File: config.mk
export PLATFORM = asap7
export DESIGN_NAME = alu_op_sequencer
export DESIGN_NICKNAME = d
export VERILOG_FILES = /design/src/rtl/alu_op_sequencer.sv
export SDC_FILE = /design/constraint.sdc
export NUM_CORES = 1
export LEC_CHECK = 0
export BUFFER_PORTS_ARGS = -buffer_cell BUFx2_ASAP7_75t_R
export CAP_MARGIN = 20
export CORE_ASPECT_RATIO = 0.6
export CORE_UTILIZATION = 45
export CORNER = BC
export CTS_CLUSTER_SIZE = 14
export DETAILED_ROUTE_END_ITERATION = 7
export GPL_TIMING_DRIVEN = 0
export PLACE_DENSITY = 0.73
export SLEW_MARGIN = 15
export SYNTH_ARGS = -nofsm -noshare
export SYNTH_HDL_FRONTEND = slang
export SYNTH_SLANG_ARGS = --single-unit
File: constraint.sdc
# times in ps, capacitances in fF
create_clock -name clk -period 150 [get_ports clk]
set_clock_uncertainty 10 [all_clocks]
set_input_delay 30 -clock clk [delete_from_list [all_inputs] [get_ports clk]]
set_output_delay 30 -clock clk [all_outputs]
set_load 3 [all_outputs]
File: src/rtl/alu_op_sequencer.sv
// Sequences one command at a time through an external combinational 4-bit ALU:
// accept, drive the ALU for one cycle, then hold the captured result for the consumer.
module alu_op_sequencer #(
  parameter int unsigned CNT_W = 8
) (
  input  logic             clk,
  input  logic             rst,
  input  logic             in_valid,
  output logic             in_ready,
  input  logic [2:0]       in_op,
  input  logic [3:0]       in_a,
  input  logic [3:0]       in_b,
  input  logic             in_chain,
  output logic             alu_en,
  output logic [2:0]       alu_op,
  output logic [3:0]       alu_a,
  output logic [3:0]       alu_b,
  input  logic [3:0]       alu_result,
  input  logic             alu_overflow,
  input  logic             alu_carry,
  input  logic             alu_zero,
  output logic             out_valid,
  input  logic             out_ready,
  output logic [3:0]       out_result,
  output logic [2:0]       out_flags,
  output logic [CNT_W-1:0] op_count,
  output logic             ovf_sticky,
  input  logic             clr_stats
);

  typedef enum logic [1:0] {StIdle, StExec, StHold} state_e;

  state_e           state_q;
  logic [2:0]       op_q;
  logic [3:0]       a_q;
  logic [3:0]       b_q;
  logic [3:0]       last_result_q;
  logic [3:0]       out_result_q;
  logic [2:0]       out_flags_q;
  logic [CNT_W-1:0] op_count_q;
  logic             ovf_sticky_q;

  always_ff @(posedge clk) begin
    if (rst) begin
      state_q       <= StIdle;
      op_q          <= '0;
      a_q           <= '0;
      b_q           <= '0;
      last_result_q <= '0;
      out_result_q  <= '0;
      out_flags_q   <= '0;
      op_count_q    <= '0;
      ovf_sticky_q  <= 1'b0;
    end else begin
      unique case (state_q)
        StIdle: begin
          if (in_valid) begin
            op_q    <= in_op;
            a_q     <= in_chain ? last_result_q : in_a;
            b_q     <= in_b;
            state_q <= StExec;
          end
        end
        StExec: begin
          out_result_q  <= alu_result;
          out_flags_q   <= {alu_overflow, alu_carry, alu_zero};
          last_result_q <= alu_result;
          state_q       <= StHold;
        end
        StHold: begin
          if (out_ready) state_q <= StIdle;
        end
        default: state_q <= StIdle;
      endcase

      // A clear request beats a simultaneous handshake.
      if (clr_stats) begin
        op_count_q   <= '0;
        ovf_sticky_q <= 1'b0;
      end else if (state_q == StHold && out_ready) begin
        op_count_q <= op_count_q + 1'b1;
        if (out_flags_q[2]) ovf_sticky_q <= 1'b1;
      end
    end
  end

  always_comb begin
    in_ready   = (state_q == StIdle);
    alu_en     = (state_q == StExec);
    out_valid  = (state_q == StHold);
    alu_op     = op_q;
    alu_a      = a_q;
    alu_b      = b_q;
    out_result = out_result_q;
    out_flags  = out_flags_q;
    op_count   = op_count_q;
    ovf_sticky = ovf_sticky_q;
  end

endmodule
File: asap7_excerpts/config.mk
# Excerpt of asap7/config.mk
# A value set with ?= is a default, which the design's own settings replace.
export DONT_USE_CELLS          = *x1p*_ASAP7* *xp*_ASAP7*
export DONT_USE_CELLS          += SDF* ICG*
export PLACE_DENSITY ?= 0.60
export MIN_ROUTING_LAYER       ?= M2
export MIN_CLK_ROUTING_LAYER   ?= M4
export MAX_ROUTING_LAYER       ?= M7
File: asap7_excerpts/tech.lef
# Excerpt of asap7/lef/asap7_tech_1x_201209.lef
LAYER M1
  TYPE ROUTING ;
  DIRECTION VERTICAL ;
  PITCH 0.036 ;
  WIDTH 0.018 ;
END M1
LAYER M2
  TYPE ROUTING ;
  DIRECTION HORIZONTAL ;
  WIDTH 0.018 ;
  PITCH 0.045 0.036 ;
END M2
LAYER M3
  TYPE ROUTING ;
  DIRECTION VERTICAL ;
  PITCH 0.036 ;
  WIDTH 0.018 ;
END M3
LAYER M4
  TYPE ROUTING ;
  DIRECTION HORIZONTAL ;
  PITCH 0.048 ;
  WIDTH 0.024 ;
END M4
LAYER M5
  TYPE ROUTING ;
  DIRECTION VERTICAL ;
  PITCH 0.048 ;
  WIDTH 0.024 ;
END M5
LAYER M6
  TYPE ROUTING ;
  DIRECTION HORIZONTAL ;
  PITCH 0.064 ;
  WIDTH 0.032 ;
END M6
LAYER M7
  TYPE ROUTING ;
  DIRECTION VERTICAL ;
  PITCH 0.064 ;
  WIDTH 0.032 ;
  TYPE ROUTING ;
  DIRECTION VERTICAL ;
END M7
# Excerpt of asap7/lef/asap7sc7p5t_28_R_1x_220121a.lef
SITE asap7sc7p5t
  CLASS CORE ;
  SIZE 0.054 BY 0.270 ;
END asap7sc7p5t
File: asap7_excerpts/setRC.tcl
# Excerpt of asap7/setRC.tcl
# Resistance in kohm and capacitance in fF, per um of wire. Final timing uses extracted values instead.
set_layer_rc -layer M2 -resistance 4.62311E-02 -capacitance 1.84542E-01
set_layer_rc -layer M3 -resistance 3.63251E-02 -capacitance 1.53955E-01
set_layer_rc -layer M4 -resistance 2.03083E-02 -capacitance 1.89434E-01
set_layer_rc -layer M5 -resistance 1.93005E-02 -capacitance 1.71593E-01
set_layer_rc -layer M6 -resistance 1.18619E-02 -capacitance 1.76146E-01
set_layer_rc -layer M7 -resistance 1.25311E-02 -capacitance 1.47030E-01
set_wire_rc -signal -resistance 3.23151E-02 -capacitance 1.73323E-01
set_wire_rc -clock -resistance 5.13971E-02 -capacitance 1.44549E-01
File: asap7_excerpts/cells.lib
/* Excerpt of the cell library that the flow read, with its values unchanged. Cells: for some kinds
   of gate, the type with the most instances after synthesis of the first run. Some cells of the
   worst setup path after layout of the first run are included. Some of that path's arcs have their
   delay table, in full. Units and nominal conditions, the same in each file, are given once.
   Everything else is left out. */
/* asap7/lib/NLDM/asap7sc7p5t_AO_RVT_FF_nldm_211120.lib.gz */
library (asap7sc7p5t_AO_RVT_FF_nldm_211120) {
  delay_model : table_lookup;
  capacitive_load_unit (1,ff);
  leakage_power_unit : "1pW";
  time_unit : "1ps";
  voltage_unit : "1V";
  nom_temperature : 0;
  nom_voltage : 0.77;
  operating_conditions (PVT_0P77V_0C) {
    process : 1;
    temperature : 0;
    voltage : 0.77;
  }
  cell (AO21x1_ASAP7_75t_R) {
    area : 0.08748;
    leakage_power () {
      value : 82.0151;
    }
    pin (Y) {
      direction : output;
      function : "(A1 * A2) + (B)";
      max_capacitance : 46.08;
    }
    pin (A1) {
      direction : input;
      capacitance : 0.620008;
    }
    pin (A2) {
      direction : input;
      capacitance : 0.634173;
    }
    pin (B) {
      direction : input;
      capacitance : 0.634463;
    }
  }
}
/* asap7/lib/NLDM/asap7sc7p5t_INVBUF_RVT_FF_nldm_220122.lib.gz */
library (asap7sc7p5t_INVBUF_RVT_FF_nldm_211120) {
  lu_table_template (delay_template_7x7_x1) {
    variable_1 : input_net_transition;
    variable_2 : total_output_net_capacitance;
  }
  cell (BUFx6f_ASAP7_75t_R) {
    area : 0.1458;
    pin (Y) {
      direction : output;
      function : "A";
      max_capacitance : 184.32;
      timing () {
        related_pin : "A";
        timing_sense : positive_unate;
        timing_type : combinational;
        cell_fall (delay_template_7x7_x1) {
          index_1 ("5, 10, 20, 40, 80, 160, 320");
          index_2 ("2.88, 5.76, 11.52, 23.04, 46.08, 92.16, 184.32");
          values ( \
            "11.6621, 13.293, 16.0337, 20.8956, 30.1405, 48.369, 84.7359", \
            "13.3651, 14.9841, 17.745, 22.5971, 31.841, 50.0699, 86.4332", \
            "16.4406, 18.0847, 20.795, 25.6444, 34.9128, 53.1437, 89.5148", \
            "20.8547, 22.59, 25.426, 30.38, 39.6808, 57.9089, 94.2168", \
            "27.0463, 28.9333, 31.9833, 37.1106, 46.4456, 64.7215, 101.006", \
            "35.7222, 37.8226, 41.1084, 46.4533, 55.8543, 74.0139, 110.301", \
            "48.2373, 50.5824, 54.2681, 60.1279, 69.7688, 87.9994, 124.265" \
          );
        }
      }
    }
    pin (A) {
      direction : input;
      capacitance : 1.33316;
    }
  }
  cell (INVx1_ASAP7_75t_R) {
    area : 0.04374;
    leakage_power () {
      value : 32.6162;
    }
    pin (Y) {
      direction : output;
      function : "!A";
      max_capacitance : 46.08;
    }
    pin (A) {
      direction : input;
      capacitance : 0.683716;
    }
  }
}
/* asap7/lib/NLDM/asap7sc7p5t_OA_RVT_FF_nldm_211120.lib.gz */
library (asap7sc7p5t_OA_RVT_FF_nldm_211120) {
  cell (OA211x2_ASAP7_75t_R) {
    area : 0.11664;
    leakage_power () {
      value : 109.87;
    }
    pin (Y) {
      direction : output;
      function : "(A1 * B * C) + (A2 * B * C)";
      max_capacitance : 92.16;
    }
    pin (A1) {
      direction : input;
      capacitance : 0.541166;
    }
    pin (A2) {
      direction : input;
      capacitance : 0.570419;
    }
    pin (B) {
      direction : input;
      capacitance : 0.437017;
    }
    pin (C) {
      direction : input;
      capacitance : 0.447261;
    }
  }
}
/* asap7/lib/NLDM/asap7sc7p5t_SIMPLE_RVT_FF_nldm_211120.lib.gz */
library (asap7sc7p5t_SIMPLE_RVT_FF_nldm_250407) {
  lu_table_template (delay_template_7x7) {
    variable_1 : input_net_transition;
    variable_2 : total_output_net_capacitance;
  }
  cell (AND2x4_ASAP7_75t_R) {
    area : 0.1458;
    pin (Y) {
      direction : output;
      function : "(A * B)";
      max_capacitance : 184.32;
      timing () {
        related_pin : "B";
        timing_sense : positive_unate;
        timing_type : combinational;
        cell_fall (delay_template_7x7) {
          index_1 ("5, 10, 20, 40, 80, 160, 320");
          index_2 ("2.88, 5.76, 11.52, 23.04, 46.08, 92.16, 184.32");
          values ( \
            "13.4097, 15.6306, 19.4285, 26.3921, 39.9107, 66.7914, 120.504", \
            "15.0591, 17.2763, 21.0805, 28.056, 41.5883, 68.4676, 122.182", \
            "18.1853, 20.4022, 24.2237, 31.2055, 44.7275, 71.606, 125.311", \
            "22.8465, 25.1844, 29.1194, 36.151, 49.6807, 76.5876, 130.276", \
            "29.4255, 31.9446, 36.0334, 43.1891, 56.745, 83.6354, 137.277", \
            "38.9114, 41.6978, 46.0951, 53.4062, 66.9431, 93.8218, 147.538", \
            "52.9285, 56.0654, 60.989, 68.76, 82.4156, 109.209, 162.919" \
          );
        }
      }
    }
    pin (A) {
      direction : input;
      capacitance : 1.12829;
    }
    pin (B) {
      direction : input;
      capacitance : 1.0873;
    }
  }
  cell (OR2x2_ASAP7_75t_R) {
    area : 0.08748;
    cell_leakage_power : 106.799;
    leakage_power () {
      value : 106.799;
    }
    pin (Y) {
      direction : output;
      function : "(A) + (B)";
      max_capacitance : 92.16;
    }
    pin (A) {
      direction : input;
      capacitance : 0.574119;
    }
    pin (B) {
      direction : input;
      capacitance : 0.572042;
    }
  }
}
/* asap7/lib/NLDM/asap7sc7p5t_SEQ_RVT_FF_nldm_220123.lib */
library (asap7sc7p5t_SEQ_RVT_FF_nldm_220123) {
  cell (DFFHQNx1_ASAP7_75t_R) {
    area : 0.2916;
    leakage_power () {
      value : 150.698;
    }
    pin (QN) {
      direction : output;
      function : "IQN";
      max_capacitance : 46.08;
    }
    pin (CLK) {
      direction : input;
      capacitance : 0.52201;
    }
    pin (D) {
      direction : input;
      capacitance : 0.62135;
    }
    ff (IQN,IQNN) {
      clocked_on : "CLK";
      next_state : "!D";
    }
  }
}
== The excerpt's cells in the synthesized netlist of the first run ==
Instances and area
  INVx1: count 33, total area 1.443 µm²
  DFFHQNx1: count 29, total area 8.456 µm²
  OA211x2: count 19, total area 2.216 µm²
  AO21x1: count 9, total area 0.787 µm²
  OR2x2: count 8, total area 0.700 µm²
  other types (16): count 47, total area 4.753 µm²
  all cells: count 145, total area 18.356 µm²

== Worst setup path after layout of the first run, arc by arc ==
Loads are pin plus wire capacitance. Wire resistance can move a delay away from a plain table lookup.
Start of the path
  path type: reg2out
  clock arrival at the launching flip-flop: 36.3 ps
Arc by arc
  DFFHQNx2: timing arc CLK to QN, transitions rise to fall, input wire delay 0.0 ps, slew at the input 20.8 ps, fanout 2, load capacitance 4.43 fF, cell delay 51.8 ps
  BUFx6f: timing arc A to Y, transitions fall to fall, input wire delay 0.2 ps, slew at the input 26.2 ps, fanout 4, load capacitance 4.69 fF, cell delay 18.6 ps
  AND2x4: timing arc B to Y, transitions fall to fall, input wire delay 0.4 ps, slew at the input 8.5 ps, fanout 2, load capacitance 2.39 fF, cell delay 14.1 ps
  BUFx6f: timing arc A to Y, transitions fall to fall, input wire delay 0.3 ps, slew at the input 6.6 ps, fanout 1, load capacitance 3.18 fF, cell delay 12.3 ps
End of the path
  arrival: 134.3 ps
  required time: 110.0 ps
  setup slack: -24.3 ps

==> results of run 1 <==
## cells by family (layout without fill, tap and decap cells)
logic type                after synthesis  in the layout  share of synthesized area
buffers and inverters                  39            128                      0.102
DFF                                    29             29                      0.461
and+or+nand+nor                        37             37                      0.183
xor gates and xnor gates                2              2                     0.0175
AOI/OAI and AO/OA                      38             38                      0.237
## registers in the layout (all words and copies together), names as in the netlist
name / cells
ovf_sticky: 1
alu_a: 4
out_flags: 3
state_q: 2
alu_b: 4
alu_op: 3
op_count: 8
out_result: 4
## cell usage after synthesis
library cell	n	area, sq um
INVx2	1	0.0583
AND5x1	1	0.117
OR2x2	8	0.700
DFFHQNx1	29	8.46
OR4x1	3	0.306
AND2x2	7	0.612
OA211x2	19	2.22
OAI21x1	2	0.233
OR3x1	2	0.175
NOR2x1	2	0.175
BUFx2	5	0.365
INVx1	33	1.44
AOI21x1	1	0.117
OA21x2	3	0.306
XNOR2x2	2	0.321
AND3x1	5	0.437
AOI211x1	4	0.700
OR4x2	1	0.117
NAND2x1	7	0.612
AO21x1	9	0.787
AND3x2	1	0.102
## worst paths after layout
path	from	end	depth (start not counted)
min reg2reg	alu_a[2]	alu_a[2]	1
min	in_b[2]	alu_b[2]	2
max reg2reg	op_count[0]	op_count[4]	4
max	state_q[0]	in_ready	3
## metrics by stage
| step | worst slack [ps] | util |
|---|---|---|
| 6_report | -24.3 | 0.704 |
| 5_1_grt | -28.1 | 0.704 |
| 4_1_cts | -23.3 | 0.685 |
| 3_5_place_dp | -26.6 | 0.584 |
| 3_3_place_gp | -25.8 | 0.584 |
| 2_1_floorplan | -20.8 | - |
## power by group through the flow
stage                     Combinational, W  Clock, W  Sequential (W)
after detailed placement          0.000130         0        0.000332
after CTS                         0.000159  0.000176        0.000320
after global routing              0.000169  0.000186        0.000321
final                             0.000163  0.000175        0.000321
after floorplan                  0.0000895         0        0.000331
after global placement            0.000128         0        0.000332
## timing repair
item                                   4_1_cts  5_1_grt
endpoints found under the hold margin        5        3
cloned                                       2        0
setup endpoints to repair                   23       38
pin swaps                                    8        1
gates resized for setup                     41       11
setup buffers                               18        5
hold buffers                                 2        3
## layout make-up
cell class                      instances  area share
Buffer                                  5      0.0208
Inverter                               34      0.0602
Sequential cell                        29       0.302
Tap cell                               36      0.0374
Multi-Input combinational cell         77       0.309
Clock buffer                            8      0.0223
Timing Repair Buffer                   81       0.248
## metal layers
layer  wire [um]  global-route usage  vias to the layer above
M1             -                   -                      651
M2           172               0.174                      819
M3           190               0.139                      117
M4            50              0.0400                       32
M5            23              0.0326                        0
M6             0                   0                        0
M7             0                   0                        -
==> metrics.md, run 1 <==
| Metric | Value |
|---|---|
| FP Rows | `18` |
| Hold slack | `1.90 ps` |
| H-tree levels | `2` |
| Most frequent cells in the layout | `BUFx2 (55), DFFHQNx1 (27), INVx1 (26), BUFx3 (25), OA211x2 (19)` |
| Sw power | `0.000179 W` |
| Arrival time worst endpoint | `134 ps` |
| Clk Latency, worst-skew pair | `36 ps` |
| CTS tree | `done` |
| Clock-pin slew on the worst setup and hold paths | `roughly 21 ps` |
| Combinational power share | `0.247` |
| Post-synthesis sequential area ratio | `0.461` |
| Final setup vio count | `26` |
| Port Buffers | `52` |
| Total Power | `approximately 0.00066 W` |
| # diodes | `0` |
| Share of power burned in registers | `0.487` |
| CTS Buf Count | `5` |
| DR pass1 iterations | `3` |
| Mapped Area | `18.4 sq um` |
| GRT Util Overall | `0.0777` |
| Initial Util | `0.460` |
| Mean area per synthesized cell | `0.127 sq um` |
| Cells after DPL | `233` |
| Layout cell share with drive strength beyond 1 | `0.645` |
| Synth cell types | `21` |
| Area grow syn2layout | `53.1%` |
| Die width | `10.2 um` |
| Tmin final | `174 ps` |
| Run status | `complete, but fails checks` |
| Nets@finish | `257` |
| Most common cell after layout, fill and taps aside | `BUFx2` |
| Detailed Route Iter0 Violations | `19` |
| Yosys reg bits | `29` |
| IO Pins | `54` |
| Crit path cell chain | `BUFx6f, AND2x4, BUFx6f` |
| Delay of the slowest critical-path stage | `around 52 ps` |
| R2r setup slk | `-15 ps` |
| RSZ-0062 raised after global routing | `yes` |
| P_leak | `20.1 nW` |
| Final hold vios | `0` |
| Clock Tree Root | `BUFx2` |
| Area of the multi-input gates | `~8.7 sq um` |
| Clock Power Share | `0.266` |
| CP Buf/Inv Count | `2` |
| Total die area | `71.2 sq um` |
| Internal power | `between 0.0004 and 0.0005 W` |
| Largest net degree at the start of global routing | `11` |
| Syn nets | `between 150 and 200` |
| Pwr dens | `23400 nW/um^2` |
| Min-Delay Path Class | `in2reg` |
| FILL cells | `213` |
| Worst setup margin | `-24.3 ps` |
| Vias in the first global route | `approximately 1600` |
| CP required | `110 ps` |
| Top cell by count, worst path | `BUFx6f` |
| WL per Instance | `1.62 um` |
| Register area | `8.49 sq um` |
| Final non-filler cell total | `between 200 and 300` |
| Worst-case clock buffer depth | `2` |
| CP Max Fanout | `4` |
| Worst Setup End Kind | `primary output` |
| Remaining DRCs | `0` |
| Max-slew violations | `0` |
| CP Launch Type | `register` |
| Vias/cell | `6.00` |
| Total gr overflow | `0` |
| Cell Area, Placed | `23.3 sq um` |
| Chip Height | `6.95 um` |
| Post-DP HPWL | `309 um` |
| Worst vdd rail ir drop | `7.17 mV` |
| WL final | `437 um` |
| Clock Sinks | `29` |
| Core Footprint | `39.9 sq um` |
| Yosys warning count | `1` |
| Highest clock rate | `5740 MHz` |
| Worst-Margin Slew | `47.2 ps` |
| Cell area after layout | `around 28 sq um` |
| Failing checks | `negative setup slack` |
| Max-cap viol count | `0` |
| Switching share of power | `0.272` |
| Final RePlAce weighted congestion | `roughly 0.50` |
| Mapped Cells | `between 100 and 150` |
| First-pass GRT wire length | `699 um` |
| Vias | `approximately 1600` |
| Final Cycle Share | `1.16` |
| Top Family by Delay on Critical Path | `flip-flops` |
| Slew Limit Headroom | `0.853` |
| Setup CP Type | `reg2out` |
| Antenna-violating nets left | `0` |
| Total negative setup slack | `-287 ps` |
| Slowest cell on crit path | `DFFHQNx2` |
Power figures use the tool's default switching activity.
==> run 2, diff against run 1 <==
--- a/config.mk
+++ b/config.mk
@@ -13,7 +13,7 @@
 export CTS_CLUSTER_SIZE = 14
 export DETAILED_ROUTE_END_ITERATION = 7
 export GPL_TIMING_DRIVEN = 0
-export PLACE_DENSITY = 0.73
+export PLACE_DENSITY = 0.79
 export SLEW_MARGIN = 15
 export SYNTH_ARGS = -nofsm -noshare
 export SYNTH_HDL_FRONTEND = slang
==> run 2 against run 1 <==
Effect of this change: design area is 1.6% lower; critical endpoint unchanged; routed wire length is 2.5% lower; non-clock buffer count is 2 lower; global-route usage is 0.38 points lower; sequential share of layout area is 0.42 points higher; critical path type unchanged; sequential cell count stayed put; the run still ends with negative setup slack unresolved; core utilization is 1.1 points lower.
==> metrics.md, run 2 (same netlist as run 1, synthesis figures left out) <==
| Metric | Value |
|---|---|
| Run status | `complete, but fails checks` |
| Failing checks | `negative setup slack` |
| Total Power | `0.000650 W (-1.3%)` |
| Min-Delay Path Class | `in2reg` |
| Largest net degree at the start of global routing | `11 (unchanged)` |
| Delay of the slowest critical-path stage | `51 ps (about the same)` |
| DR pass1 iterations | `5 (+2)` |
| Total die area | `71.2 sq um (unchanged)` |
| Endpoint, Worst Hold | `alu_b[1]` |
| Worst-case clock buffer depth | `2 (unchanged)` |
| Vias in the first global route | `1497 (-8.2%)` |
| Slew Limit Headroom | `0.855 (+0.00254)` |
| Port Buffers | `52 (unchanged)` |
| CP Launch Type | `register` |
| Worst-Margin Slew | `46.4 ps (-0.813 ps)` |
| CP required | `110 ps (about the same)` |
| Vias/cell | `5.91 (-1.4%)` |
| Slowest cell on crit path | `DFFHQNx2` |
| Post-layout util | `0.693 (-0.0110)` |
| Final Cycle Share | `1.15 (-0.0128)` |
| Arrival time worst endpoint | `132 ps (-2 ps)` |
| Total gr overflow | `0 (unchanged)` |
| Chip Height | `6.95 um (unchanged)` |
| Capture point of the worst reg-to-reg path | `alu_op[0]` |
| FF-to-FF path depth | `7 (+3)` |
| RSZ-0062 raised after global routing | `yes` |
| Area grow syn2layout | `50.7%` |
| Worst setup margin | `-22.4 ps (+1.92 ps)` |
| Tmin final | `172 ps (-1.92 ps)` |
| FP Rows | `18 (unchanged)` |
| CTS Buf Count | `5 (unchanged)` |
| Detailed Route Iter0 Violations | `37 (+18)` |
| Clock-pin slew on the worst setup and hold paths | `20 ps (about the same)` |
| Most frequent cells in the layout | `BUFx2 (54), INVx1 (28), DFFHQNx1 (28), BUFx3 (22), OA211x2 (19)` |
| First-pass GRT wire length | `660 um (-5.6%)` |
| Final setup vio count | `26 (unchanged)` |
| Setup CP Type | `reg2out` |
| Pwr dens | `23500 nW/um^2 (+0.30%)` |
| Crit path cell chain | `BUFx6f, AND2x4, BUFx6f` |
| Worst vdd rail ir drop | `6.12 mV (-15%)` |
| GRT Util Overall | `0.0739 (-0.00381)` |
| Initial Util | `0.460 (unchanged)` |
| R2r startpoint | `state_q[0]` |
| Vias | `1579 (-2.5%)` |
| WL per Instance | `1.60 um (-1.4%)` |
| Top cell by count, worst path | `BUFx6f` |
| H-tree levels | `2 (unchanged)` |
| Clock Tree Root | `BUFx2` |
| Clk Latency, worst-skew pair | `36 ps (about the same)` |
| Clock Sinks | `29 (unchanged)` |
| Max-cap viol count | `0 (unchanged)` |
| Final hold vios | `0 (unchanged)` |
| Worst Setup End Kind | `primary output` |
| Layout cell share with drive strength beyond 1 | `0.623 (-0.0219)` |
| P_leak | `19.8 nW (-1.6%)` |
| Die width | `10.2 um (unchanged)` |
| Final RePlAce weighted congestion | `0.518 (+3.2%)` |
| Critical hold path startpoint | `in_b[1]` |
| Remaining DRCs | `0 (unchanged)` |
| Antenna-violating nets left | `0 (unchanged)` |
| Most common cell after layout, fill and taps aside | `BUFx2` |
| Max reg flops | `8 (unchanged)` |
| Worst hold path depth | `2 (unchanged)` |
| Max-slew violations | `0 (unchanged)` |
| CP Max Fanout | `5 (+1)` |
| IO Pins | `54 (unchanged)` |
| WL final | `426 um (-2.5%)` |
| R2r setup slk | `-21 ps (-5 ps)` |
| Top Family by Delay on Critical Path | `flip-flops` |
| Nets@finish | `255 (-0.78%)` |
| Highest clock rate | `5800 MHz (+1.1%)` |
| Core Footprint | `39.9 sq um (unchanged)` |
| CP Buf/Inv Count | `2 (unchanged)` |
| Post-DP HPWL | `288 um (-6.9%)` |
| # diodes | `0 (unchanged)` |
| CTS tree | `done` |
[run 2: cell count changes in the layout (fill, tap and decap cells not counted), moves of 2 or more]
cell	delta
BUFx3	-3
INVx1	+2
BUFx6f	+2
INVx2	-2
[run 2: worst max-delay path by stage]
stage,from,endpoint,cells after the start
finish,state_q[0],in_ready,3
detailed placement,op_count[0],op_count[4],4
global route,state_q[1],out_valid,4
global placement,op_count[0],op_count[4],4
floorplan,op_count[0],op_count[4],4
CTS,state_q[0],in_ready,3
[run 2: what timing repair did]
action                                 CTS  global route
hold buffers                             2             1
endpoints found under the hold margin    5             1
setup buffers                           12            10
gates resized for setup                 26            18
gates cloned                             1             1
pin swaps                                4             5
setup endpoints to repair               22            26
[run 2: cell type report]
cell class,count,area [sq um]
multi-input combinational,77,8.47
buffer,5,0.583
timing repair buffer,79,6.88
inverter,34,1.65
clock buffer,7,0.554
sequential,29,8.47
fill,200,12.2
tap,36,1.05
[run 2: power breakdown]
part | total [W] | internal (W) | switching (W)
Sequential | 0.000321 | 0.000313 | 0.00000808
Combinational | 0.000165 | 0.0000916 | 0.0000730
Clock | 0.000165 | 0.0000692 | 0.0000956
Total | 0.000650 | 0.000473 | 0.000177
[run 2: per-stage QoR]
step                      cells  TNS, ps  setup slack [ps]  instance area (sq um)  hold slack, ps
after floorplan             145    -72.3             -20.8                   18.4            25.4
after global routing        267     -405             -25.6                   27.7          0.0338
after detailed placement    233     -152             -27.6                   23.3            29.0
final                       267     -326             -22.4                   27.7            2.06
after global placement      233     -150             -27.8                   23.3            29.1
after CTS                   255     -207             -21.9                   25.9            2.01
[run 2: per-layer routing]
layer  GRT usage  routed length (um)  vias to the layer above
M1             -                   -                      646
M2         0.177                 175                      780
M3         0.114                 163                      115
M4        0.0436                  59                       38
M5        0.0374                  27                        0
M6             0                   0                        0
M7             0                   0                        -
==> run 3, diff against run 2 <==
--- a/config.mk
+++ b/config.mk
@@ -7,12 +7,11 @@
 export LEC_CHECK = 0
 export BUFFER_PORTS_ARGS = -buffer_cell BUFx2_ASAP7_75t_R
 export CAP_MARGIN = 20
-export CORE_ASPECT_RATIO = 0.6
+export CORE_ASPECT_RATIO = 1.4
 export CORE_UTILIZATION = 45
 export CORNER = BC
 export CTS_CLUSTER_SIZE = 14
 export DETAILED_ROUTE_END_ITERATION = 7
-export GPL_TIMING_DRIVEN = 0
 export PLACE_DENSITY = 0.79
 export SLEW_MARGIN = 15
 export SYNTH_ARGS = -nofsm -noshare
==> run 3 against run 2 <==
Effect of this change: the run still ends with negative setup slack unresolved; critical path type unchanged; global-route usage grew 0.50 points; combinational power is essentially flat; power grew 8.6%; sequential cell count is the same; sequential power is essentially flat; largest cell class is now non-clock buffers; non-clock buffer count grew 16; routed wire length grew 5.6%; first-iteration DRC count shrank 57%; design area grew 6.0%; register-to-register slack lost 6 ps; clock-buffer cell count grew 1.
==> metrics.md, run 3 (same netlist as run 1, synthesis figures left out) <==
| Metric | Value |
|---|---|
| Run status | `complete, but fails checks` |
| Failing checks | `negative setup slack` |
| CP Buf/Inv Count | `3 (+1)` |
| Top cell by count, worst path | `BUFx6f` |
| Hold slack | `8.21 ps (+6.15 ps)` |
| Area of the multi-input gates | `8.16 sq um (-3.6%)` |
| R2r startpoint | `state_q[0]` |
| Delay of the slowest critical-path stage | `48 ps (-3 ps)` |
| Clock Sinks | `29 (unchanged)` |
| Switching share of power | `0.258 (-0.0136)` |
| Total negative setup slack | `-366 ps (-40.4 ps)` |
| Antenna-violating nets left | `0 (unchanged)` |
| Worst Setup End Kind | `primary output` |
| Setup CP Type | `reg2out` |
| Total gr overflow | `0 (unchanged)` |
| Total Power | `0.000706 W (+8.6%)` |
| Share of power burned in registers | `0.454 (-0.039)` |
| Routed wl M3 | `241 um (+48%)` |
| # diodes | `0 (unchanged)` |
| Pwr dens | `24100 nW/um^2 (+2.5%)` |
| Max-slew violations | `0 (unchanged)` |
| CTS Buf Count | `5 (unchanged)` |
| Final hold vios | `0 (unchanged)` |
| WL final | `450 um (+5.6%)` |
| DR pass1 iterations | `3 (-2)` |
| Clock Power Share | `0.316 (+0.063)` |
| Routed wl M4 | `43 um (-27%)` |
| Layout cell share with drive strength beyond 1 | `0.649 (+0.0258)` |
| GRT Util Overall | `0.0789 (+0.00503)` |
| Worst vdd rail ir drop | `12.4 mV (+100%)` |
| Final Cycle Share | `1.19 (+0.0374)` |
| H-tree levels | `2 (unchanged)` |
| Clock Tree Root | `BUFx2` |
| Sw power | `0.000182 W (+3.2%)` |
| Internal power | `0.000524 W (+11%)` |
| Nets@finish | `271 (+6.3%)` |
| Top Family by Delay on Critical Path | `flip-flops` |
| CTS tree | `done` |
| Clk Latency, worst-skew pair | `36 ps (about the same)` |
| R2r setup slk | `-26 ps (-6 ps)` |
| Chip Height | `9.56 um (+38%)` |
| Final non-filler cell total | `302 (+13%)` |
| Highest clock rate | `5620 MHz (-3.1%)` |
| Core Footprint | `39.0 sq um (-2.3%)` |
| Endpoint, Worst Hold | `alu_a[2]` |
| Min-Delay Path Class | `in2reg` |
| Max reg flops | `8 (unchanged)` |
| Vias in the first global route | `1612 (+7.7%)` |
| P_leak | `20.8 nW (+5.3%)` |
| WL per Instance | `1.49 um (-6.6%)` |
| Port Buffers | `53 (+1.9%)` |
| Capture point of the worst reg-to-reg path | `op_count[7]` |
| First-pass GRT wire length | `680 um (+3.0%)` |
| FILL cells | `199 (-0.50%)` |
| Critical hold path startpoint | `rst` |
| Final setup vio count | `28 (+7.7%)` |
| Post-layout util | `0.752 (+0.0590)` |
| RSZ-0062 raised after global routing | `yes` |
| IO Pins | `54 (unchanged)` |
| Final RePlAce weighted congestion | `0.515 (-0.62%)` |
| Tmin final | `178 ps (+5.60 ps)` |
| Most frequent cells in the layout | `BUFx2 (61), BUFx3 (32), DFFHQNx1 (28), INVx1 (25), OA211x2 (19)` |
| Initial Util | `0.471 (+0.0109)` |
| Slowest cell on crit path | `DFFHQNx2` |
| FF-to-FF path depth | `6 (-1)` |
| Clock-pin slew on the worst setup and hold paths | `21 ps (about the same)` |
| DRT M2 WL | `143 um (-18%)` |
| Detailed Route Iter0 Violations | `16 (-57%)` |
| Post-DP HPWL | `328 um (+14%)` |
| Crit path launch | `state_q[0]` |
| Total die area | `70.7 sq um (-0.68%)` |
| Vias/cell | `5.36 (-9.3%)` |
| Area grow syn2layout | `59.7%` |
| Remaining DRCs | `0 (unchanged)` |
| Stages on worst setup path | `4 (+1)` |
| Worst-Margin Slew | `61.0 ps (+14.7 ps)` |
| Most common cell after layout, fill and taps aside | `BUFx2` |
| Largest net degree at the start of global routing | `17 (+6)` |
| Arrival time worst endpoint | `138 ps (+6 ps)` |
| Combinational power share | `0.230 (-0.023)` |
| Slew Limit Headroom | `0.809 (-0.0459)` |
| Worst setup margin | `-28.0 ps (-5.60 ps)` |
| CP required | `110 ps (about the same)` |
| Crit path cell chain | `BUFx6f, BUFx6f, AND2x4, BUFx6f` |
| FP Rows | `27 (+9)` |
| Register area | `8.47 sq um (unchanged)` |
| Vias | `1620 (+2.6%)` |
| CP Max Fanout | `3 (-2)` |
| Cells after DPL | `259 (+11%)` |
| Worst-case clock buffer depth | `2 (unchanged)` |
| CP Launch Type | `register` |
| Max-cap viol count | `0 (unchanged)` |
| Worst hold path depth | `3 (+1)` |
| Die width | `7.40 um (-28%)` |
## run 3: cell count changes in the layout (fill, tap and decap cells not counted), moves of 2 or more
cell,change
INVx2,+4
INVx4,-2
BUFx6f,-2
BUFx3,+10
BUFx2,+7
INVx1,-3
## run 3: stage by stage
step / worst slack, ps / area, sq um
2_1_floorplan: -20.8 / 18.4
3_3_place_gp: -14.0 / 24.6
3_5_place_dp: -16.2 / 24.6
4_1_cts: -28.3 / 27.4
5_1_grt: -31.7 / 29.3
6_report: -28.0 / 29.3
## run 3: how the worst max path moves through the flow
stage,to,slack (ps)
after detailed placement,op_count[4],-16
after global placement,op_count[4],-14
after CTS,out_valid,-28
final,out_valid,-28
after floorplan,op_count[4],-21
after global routing,out_valid,-32
## run 3: worst register-to-register path, delay by kind of cell (launching register included)
family	cells	stage delay (ps)
AOI/OAI and AO/OA	1	16
buffers and inverters	3	39
DFF	1	47
and+or+nand+nor	2	55
## run 3: power groups by stage
stage | clock [W] | combinational, W | sequential [W]
after detailed placement | 0 | 0.000134 | 0.000332
final | 0.000223 | 0.000163 | 0.000320
after global placement | 0 | 0.000132 | 0.000332
after global routing | 0.000235 | 0.000169 | 0.000321
after CTS | 0.000224 | 0.000148 | 0.000320
after floorplan | 0 | 0.0000895 | 0.000331
## run 3: timing repair
item / 4_1_cts / 5_1_grt
pin swaps: 1 / 0
setup buffers: 10 / 9
resized for setup: 29 / 8
endpoints found under the setup margin: 26 / 35
hold buffers: 2 / 14
gates cloned: 0 / 0
hold endpoints to repair: 5 / 14
## run 3: layer usage
metal  part of all wire  track usage  vias to the layer above
M7                    0            0                        -
M4                0.096       0.0490                       31
M5                0.047       0.0401                        0
M1                    -            -                      679
M2                 0.32        0.134                      815
M3                 0.54        0.163                       95
M6                    0            0                        0
## run 3: layout make-up
cell class	instances	area share
Clock buffer	8	0.0283
Sequential cell	29	0.289
Tap cell	54	0.0537
Inverter	34	0.0562
Multi-Input combinational cell	77	0.278
Timing Repair Buffer	100	0.294
